## config.mk

```make
export PLATFORM = ihp-sg13g2
export DESIGN_NAME = scan_sequencer_16
export DESIGN_NICKNAME = d
export VERILOG_FILES = /design/src/rtl/scan_sequencer_16_pkg.sv /design/src/rtl/scan_sequencer_16_next_chan_finder.sv /design/src/rtl/scan_sequencer_16.sv
export SDC_FILE = /design/constraint.sdc
export NUM_CORES = 1
export LEC_CHECK = 0
export BUFFER_PORTS_ARGS = -buffer_cell sg13g2_buf_4
export CORE_MARGIN = 20
export CORE_UTILIZATION = 41
export DETAILED_ROUTE_END_ITERATION = 7
export GPL_TIMING_DRIVEN = 1
export PLACE_DENSITY = 0.67
export SLEW_MARGIN = 10
export SYNTH_ARGS = -nofsm -noshare
export SYNTH_HDL_FRONTEND = slang
export SYNTH_HIERARCHICAL = 1
export SYNTH_SLANG_ARGS = --single-unit
```

## constraint.sdc

```tcl
create_clock -name clk -period 3.6 [get_ports clk]
set_input_delay 0.72 -clock clk [delete_from_list [all_inputs] [get_ports clk]]
set_output_delay 0.72 -clock clk [all_outputs]
set_load 0.01 [all_outputs]
```

## src/rtl/scan_sequencer_16_pkg.sv

```systemverilog
// Shared constants and state encoding for the channel-scan sequencer.
package scan_pkg;

  localparam int NUM_CH = 16;
  localparam int SEL_W  = 4;

  typedef enum logic [0:0] {
    IDLE  = 1'b0,
    DWELL = 1'b1
  } scan_state_e;

endpackage

```

## src/rtl/scan_sequencer_16_next_chan_finder.sv

```systemverilog
// Combinational search for the lowest enabled channel, either from channel 0
// or strictly above the current channel (no wrap-around within a pass).
module next_chan_finder
  import scan_pkg::*;
(
  input  logic [NUM_CH-1:0] mask_i,
  input  logic [SEL_W-1:0]  cur_i,
  input  logic              from_start_i,
  output logic [SEL_W-1:0]  nxt_o,
  output logic              found_o
);

  // Scan downward so the lowest qualifying channel is the last one written.
  always_comb begin
    nxt_o   = {SEL_W{1'b0}};
    found_o = 1'b0;
    for (int i = NUM_CH - 1; i >= 0; i--) begin
      if (mask_i[i] && (from_start_i || (i > int'(cur_i)))) begin
        nxt_o   = SEL_W'(i);
        found_o = 1'b1;
      end else begin
        nxt_o   = nxt_o;
        found_o = found_o;
      end
    end
  end

endmodule

```

## src/rtl/scan_sequencer_16.sv

```systemverilog
// Channel-scan sequencer: steps a 4-bit select through the enabled channels of
// a latched mask, holding each for dwell+1 cycles, in one-shot or continuous mode.
module scan_sequencer_16
  import scan_pkg::*;
#(
  parameter int DWELL_W = 8
) (
  input  logic               clk,
  input  logic               rst_n,
  input  logic               start_i,
  input  logic               stop_i,
  input  logic               continuous_i,
  input  logic [NUM_CH-1:0]  chan_mask_i,
  input  logic [DWELL_W-1:0] dwell_i,
  output logic [SEL_W-1:0]   sel_o,
  output logic               sel_valid_o,
  output logic               busy_o,
  output logic               done_o,
  output logic               wrap_o
);

  scan_state_e        state_q, state_d;
  logic [SEL_W-1:0]   sel_q, sel_d;
  logic               sel_valid_q, sel_valid_d;
  logic               busy_q, busy_d;
  logic               done_q, done_d;
  logic               wrap_q, wrap_d;
  logic [DWELL_W-1:0] cnt_q, cnt_d;
  logic [DWELL_W-1:0] dwell_q, dwell_d;
  logic [NUM_CH-1:0]  mask_q, mask_d;

  logic [SEL_W-1:0]   above_nxt_s, first_nxt_s;
  logic               above_found_s, first_found_s;
  logic               expire_s;

  // Next channel above the current one within the latched mask.
  next_chan_finder u_above (
    .mask_i       (mask_q),
    .cur_i        (sel_q),
    .from_start_i (1'b0),
    .nxt_o        (above_nxt_s),
    .found_o      (above_found_s)
  );

  // First channel of the live mask, used at start and at each pass restart.
  next_chan_finder u_first (
    .mask_i       (chan_mask_i),
    .cur_i        ({SEL_W{1'b0}}),
    .from_start_i (1'b1),
    .nxt_o        (first_nxt_s),
    .found_o      (first_found_s)
  );

  assign expire_s = (cnt_q == dwell_q);

  // Next-state, counter and latch logic; outputs derive from the next state.
  always_comb begin
    state_d = state_q;
    sel_d   = sel_q;
    done_d  = 1'b0;
    wrap_d  = 1'b0;
    cnt_d   = cnt_q;
    dwell_d = dwell_q;
    mask_d  = mask_q;
    case (state_q)
      IDLE: begin
        if (start_i && first_found_s && !stop_i) begin
          mask_d  = chan_mask_i;
          dwell_d = dwell_i;
          sel_d   = first_nxt_s;
          cnt_d   = {DWELL_W{1'b0}};
          state_d = DWELL;
        end else if (start_i && !first_found_s) begin
          done_d = 1'b1;
        end else begin
          state_d = IDLE;
        end
      end
      DWELL: begin
        if (stop_i) begin
          state_d = IDLE;
        end else if (!expire_s) begin
          cnt_d = cnt_q + DWELL_W'(1);
        end else if (above_found_s) begin
          sel_d = above_nxt_s;
          cnt_d = {DWELL_W{1'b0}};
        end else if (!continuous_i) begin
          done_d  = 1'b1;
          state_d = IDLE;
        end else if (first_found_s) begin
          // Pass restart: the live mask and dwell take effect only here.
          mask_d  = chan_mask_i;
          dwell_d = dwell_i;
          sel_d   = first_nxt_s;
          cnt_d   = {DWELL_W{1'b0}};
          wrap_d  = 1'b1;
        end else begin
          mask_d  = chan_mask_i;
          dwell_d = dwell_i;
          done_d  = 1'b1;
          state_d = IDLE;
        end
      end
      default: begin
        state_d = IDLE;
      end
    endcase
    sel_valid_d = (state_d == DWELL);
    busy_d      = (state_d == DWELL);
  end

  // State, datapath and registered outputs.
  always_ff @(posedge clk or negedge rst_n) begin
    if (!rst_n) begin
      state_q     <= IDLE;
      sel_q       <= {SEL_W{1'b0}};
      sel_valid_q <= 1'b0;
      busy_q      <= 1'b0;
      done_q      <= 1'b0;
      wrap_q      <= 1'b0;
      cnt_q       <= {DWELL_W{1'b0}};
      dwell_q     <= {DWELL_W{1'b0}};
      mask_q      <= {NUM_CH{1'b0}};
    end else begin
      state_q     <= state_d;
      sel_q       <= sel_d;
      sel_valid_q <= sel_valid_d;
      busy_q      <= busy_d;
      done_q      <= done_d;
      wrap_q      <= wrap_d;
      cnt_q       <= cnt_d;
      dwell_q     <= dwell_d;
      mask_q      <= mask_d;
    end
  end

  assign sel_o       = sel_q;
  assign sel_valid_o = sel_valid_q;
  assign busy_o      = busy_q;
  assign done_o      = done_q;
  assign wrap_o      = wrap_q;

endmodule

```

==> summary.txt, run 1 <==
Status -> completed
Area Growth Syn to Fin -> 18.5%
Metal3 Use GR -> 0.0891
XOR/XNOR Fraction of Synth Area -> 0.0269
Unrepaired setup endpoints after global routing -> false
Post-Place Cells -> 391
Fin cells -> 401
PortBufs -> 36
Syn Inst Count -> 317
Clock skew -> 0.00856 ns
Routed WL per cell -> 21.5 um
CTS resizes -> 0
Max_cap viols -> 0
Post-CTS setup buffer count -> 0
Share of cells above drive strength 1 -> 0.142
Most common cell after layout, fill and taps aside -> buf_4
Compound-Gate Fraction of Synth Area -> 0.177
FF+latch count, synth -> 39
CP Cell Sequence -> buf_1 -> buf_1 -> nor4_1 -> o21ai_1 -> nand4_1 -> or2_1 -> nand2b_1 -> inv_1 -> a21oi_1 -> nor3_2 -> buf_1 -> buf_1 -> mux2_1
Initial DRC count -> 111
TritonCTS clock tree -> built
Ys flop type -> dfrbpq_1
Slew Viols, Final -> 0
Cts bufs inserted -> 9
Setup violations, final -> 0
Core box area -> 0.0115 mm^2
Sink Count -> 39
Max VDD drop -> 0.00256 V
Cell variety after synth -> 34
Clk pin slew, worst setup/hold paths -> 0.04 ns
Top cell by count, worst path -> buf_1
Yosys warns -> 5
Remaining Overflow, GRT -> 0
Critical-path top delay cell -> nor3_2
Metal2 Use GR -> 0.140
Global-route wire length before repair -> 13.8 mm
Worst Path Max Fanout -> 8
Core Util, Final -> 0.500
Setup TNS -> 0 ns
Post-synthesis sequential area ratio -> 0.394
Final worst-path cycle share -> 0.671
Clk Latency, worst-skew pair -> 0.23 ns
Detailed placement HPWL -> 7.04 mm
Main combinational cell family by area after synthesis -> simple AND/OR/NAND/NOR gates
Vias -> 2343
Worst Path Required -> 3.71 ns
Tmin final -> 2.41 ns
Multi-input logic area -> 0.00272 mm^2
Least-Margin Pin Slew -> 0.350 ns
WP data arrival -> 2.52 ns
Area after DPL -> 0.00561 mm^2
Die Span X -> 149 um
Post-Syn Area -> 0.00485 mm^2
Vias in the first global route -> 2287
Final hold vios -> 0
GRT Overall Usage -> 0.0557
Metal4 usage -> 0
Number of iterations in the first detailed-routing pass -> 4
Fillers -> 707
Initial core utilization -> 0.422
Reg area -> 0.00191 mm^2
Clk buf depth -> 2
CTS H-Tree Depth -> 3
# Taps -> 0
Leakage -> 380 nW
Worst min path class -> register to register
Commonest cells after routing, fill and taps aside -> buf_4, o21ai_1, dfrbpq_1
Post-DR vias/cell -> 5.84
# rows -> 28
Metal4 routed WL -> 169 um
Root Buffer -> buf_4
Peak Freq -> 0.414 GHz
Crit path largest cell delay -> 0.25 ns
Metal3 WL -> 3.85 mm
Pin count of the biggest net entering global routing -> 11
Die Span Y -> 149 um
Simple-gate share of the synthesized area -> 0.228
Post-synthesis mux area share -> 0.129
Top Ports -> 37
DRT Wirelength -> 8.64 mm
Final instance area -> 0.00574 mm^2
Cell Pwr Density -> 224 mW/mm^2
Total power after layout -> 1.28 mW
DRT antenna net count -> 0
Wl on Metal2 -> 4.62 mm
Pre-CTS WS -> 0.990 ns
Die ar. -> 0.0221 mm^2
Residual DRC -> 0
GPL Wtd Cong -> 0.497
Critical path class -> register to register
Top cells by area, synth -> dfrbpq_1, mux2_1, o21ai_1, a21oi_1, nor2_1
Synthesized area per cell -> 15.3 um^2
Synth area leader -> dfrbpq_1
Max-fanout violation count -> 0
Startpoint Class -> register
Hold_ws -> 0.321 ns
Number of diodes -> 0
Hold_buf cts -> 0
Layout net count -> 431
Critical Path Sink Type -> register
Busiest layer in global routing -> Metal2
Initial antenna violation count -> 0
Max_slew headroom -> 0.860
Post-synth top area share -> 0.394
Final worst slack -> 1.19 ns
flip-flops by register name (all words and copies together) (netlist names):
signal,cells
mask_q,16
busy_o,1
cnt_q,8
wrap_o,1
done_o,1
sel_o,4
dwell_q,8
final cells by class:
type,count,area share
clock buffers,9,0.0227
clock inverters,1,0.000948
inverters,18,0.0171
multi-input cells,249,0.474
flip-flops and latches,39,0.333
tie cells,33,0.0417
repair buffers,52,0.111
cell families (layout without fill, tap and decap cells):
family,Yosys count,in the layout
AOI/OAI and AO/OA,87,87
xor gates and xnor gates,9,9
buffers and inverters,27,80
DFF,39,39
muxes,34,34
other,2,33
and+or+nand+nor,119,119
routing by layer:
layer   up-vias  share of wire
Metal1     1295              -
Metal2     1008           0.53
Metal3       40           0.45
Metal4        0          0.020
Metal5        -              0
cell usage after synthesis, types with 5 or more instances:
library cell,count
mux2_1,30
and2_1,5
nor2_1,24
nand4_1,5
a221oi_1,6
o21ai_1,43
xor2_1,8
nand2_1,21
a22oi_1,5
a21o_1,6
nand3_1,9
inv_1,18
nand2b_1,11
nand3b_1,5
or2_1,9
nor4_1,6
dfrbpq_1,39
a21oi_1,26
nor3_1,8
worst max-delay path, delay by kind of cell (launching register included):
kind                   cells  cell delay, ns
buffers and inverters      5            0.89
AND/OR/NAND/NOR            5            0.76
AO/OA/AOI/OAI              2            0.24
flip-flops                 1            0.21
multiplexers               1            0.20
path summary, 6_finish.rpt:
path	startpoint	end	slack, ns	cells after the start
worst min register to register	mask_q[3]$_DFFE_PN0P_	mask_q[3]$_DFFE_PN0P_	0.32	1
worst max register to register	sel_o[1]$_DFFE_PN0P_	mask_q[2]$_DFFE_PN0P_	1.19	13
min in group asynchronous	rst_n	dwell_q[3]$_DFFE_PN0P_	0.69	1
max in group asynchronous	rst_n	mask_q[13]$_DFFE_PN0P_	2.13	4
worst min-delay path	mask_q[3]$_DFFE_PN0P_	mask_q[3]$_DFFE_PN0P_	0.32	1
worst max-delay path	sel_o[1]$_DFFE_PN0P_	mask_q[2]$_DFFE_PN0P_	1.19	13
where the power goes:
part	total, mW	switching [mW]	internal, mW
sequential	0.756	0.0513	0.704
combinational	0.342	0.167	0.175
clock	0.186	0.0932	0.0923
total	1.28	0.312	0.972
No activity file was read; power rests on OpenSTA's default activity.
==> inputs of run 2 (changes only) <==
--- a/config.mk
+++ b/config.mk
@@ -10,7 +10,7 @@
 export CORE_UTILIZATION = 41
 export DETAILED_ROUTE_END_ITERATION = 7
 export GPL_TIMING_DRIVEN = 1
-export PLACE_DENSITY = 0.67
+export PLACE_DENSITY = 0.69
 export SLEW_MARGIN = 10
 export SYNTH_ARGS = -nofsm -noshare
 export SYNTH_HDL_FRONTEND = slang
==> constraint.sdc (replaced) <==
create_clock -name clk -period 2.13 [get_ports clk]
set_input_delay 0.426 -clock clk [delete_from_list [all_inputs] [get_ports clk]]
set_output_delay 0.426 -clock clk [all_outputs]
set_load 0.01 [all_outputs]
==> summary.txt, run 2 (synthesis results as in run 1) <==
Status -> completed
Worst Path Max Fanout -> 8
Routed WL per cell -> 21.9 um
Clk buf depth -> 2
Vias -> 2371
DRT Wirelength -> 8.82 mm
Clk pin slew, worst setup/hold paths -> 0.04 ns
Leakage -> 384 nW
CTS H-Tree Depth -> 3
TritonCTS clock tree -> built
DRT antenna net count -> 0
Largest registers -> mask_q (16), cnt_q (8), dwell_q (8)
Cts bufs inserted -> 9
Detailed placement HPWL -> 7.18 mm
Hold_buf cts -> 0
Least-Margin Pin Slew -> 0.362 ns
Setup violations, final -> 0
Busiest layer in global routing -> Metal2
PortBufs -> 36
Die Span Y -> 149 um
Number of iterations in the first detailed-routing pass -> 4
Sink Count -> 39
Critical Path Sink Type -> register
Most common cell after layout, fill and taps aside -> buf_4
Share of cells above drive strength 1 -> 0.149
Reg area -> 0.00191 mm^2
Core Util, Final -> 0.502
Biggest register -> mask_q
Number of diodes -> 0
Initial DRC count -> 94
Critical path class -> register to register
Total power after layout -> 2.18 mW
Tmin final -> 1.91 ns
Final hold vios -> 0
Max_slew headroom -> 0.856
# Taps -> 0
Vias in the first global route -> 2355
Clk Latency, worst-skew pair -> 0.23 ns
Pin count of the biggest net entering global routing -> 11
Residual DRC -> 0
Worst Path Required -> 2.25 ns
# rows -> 28
Die Span X -> 149 um
Top Ports -> 37
Metal4 usage -> 0
Slew Viols, Final -> 0
Multi-input logic area -> 0.00272 mm^2
Initial antenna violation count -> 0
Peak Freq -> 0.524 GHz
Max_cap viols -> 0
Global-route wire length before repair -> 14.0 mm
Die ar. -> 0.0221 mm^2
Core box area -> 0.0115 mm^2
Max VDD drop -> 0.00717 V
Metal3 Use GR -> 0.0910
Largest register FFs -> 16
Startpoint Class -> register
Fillers -> 687
Worst min path class -> register to register
Max-fanout violation count -> 0
Commonest cells after routing, fill and taps aside -> buf_4, o21ai_1, dfrbpq_1
Final worst-path cycle share -> 0.896
WP data arrival -> 2.02 ns
Remaining Overflow, GRT -> 0
Initial core utilization -> 0.422
Unrepaired setup endpoints after global routing -> false
Metal2 Use GR -> 0.140
Layout net count -> 433
Setup TNS -> 0 ns
Post-DR vias/cell -> 5.88
Clock skew -> 0.00540 ns
GRT Overall Usage -> 0.0564
Area Growth Syn to Fin -> 18.9%
Root Buffer -> buf_4
Cell Pwr Density -> 378 mW/mm^2
GPL Wtd Cong -> 0.513
## run 2: power by group
part | internal, mW | switching (mW)
clock | 0.156 | 0.163
combinational | 0.298 | 0.271
sequential | 1.19 | 0.100
## run 2: critical path, stage by stage, from the launching register on
cell	delay [ns]
dfrbpq_1	0.26
buf_1	0.19
a21oi_1	0.09
o21ai_1	0.19
nand3_1	0.14
or2_1	0.14
nand2b_1	0.10
inv_1	0.05
a21oi_1	0.07
nor3_2	0.18
buf_1	0.19
mux2_1	0.19
## run 2: area by class of cell
type,count,share of cell area
multi-input cells,249,0.472
flip-flops and latches,39,0.332
repair buffers,54,0.114
tie cells,33,0.0416
clock buffers,9,0.0227
inverters,18,0.0170
clock inverters,1,0.000945
## run 2: per-layer routing
| metal | vias up | routed length [um] |
|---|---|---|
| Metal5 | - | 0 |
| Metal1 | 1298 | - |
| Metal2 | 1031 | 4720 |
| Metal4 | 0 | 162 |
| Metal3 | 42 | 3940 |
## run 2: final timing paths
check,start,endpoint,slack [ns],depth (start not counted)
setup / recovery,sel_o[2]$_DFFE_PN0P_,dwell_q[0]$_DFFE_PN0P_,0.22,11
hold / removal,mask_q[3]$_DFFE_PN0P_,mask_q[3]$_DFFE_PN0P_,0.32,1
setup reg to reg,sel_o[2]$_DFFE_PN0P_,dwell_q[0]$_DFFE_PN0P_,0.22,11
hold reg to reg,mask_q[3]$_DFFE_PN0P_,mask_q[3]$_DFFE_PN0P_,0.32,1
max in group asynchronous,rst_n,mask_q[4]$_DFFE_PN0P_,1.29,3
min in group asynchronous,rst_n,dwell_q[3]$_DFFE_PN0P_,0.39,1
## run 2: what timing repair did
action,in CTS,in global routing
endpoints found under the setup margin,0,8
hold endpoints to repair,0,0
resized for setup,0,1
setup buffers,0,1
## run 2: stage by stage
stage               setup WS [ns]  instances  hold WS, ns  area [um^2]
global placement            0.192        392        0.312         5620
CTS                         0.155        402        0.327         5750
floorplan                   0.439        348        0.299         5070
detailed placement          0.167        392        0.317         5620
finish                      0.221        403        0.323         5760
global route               0.0118        403        0.338         5760
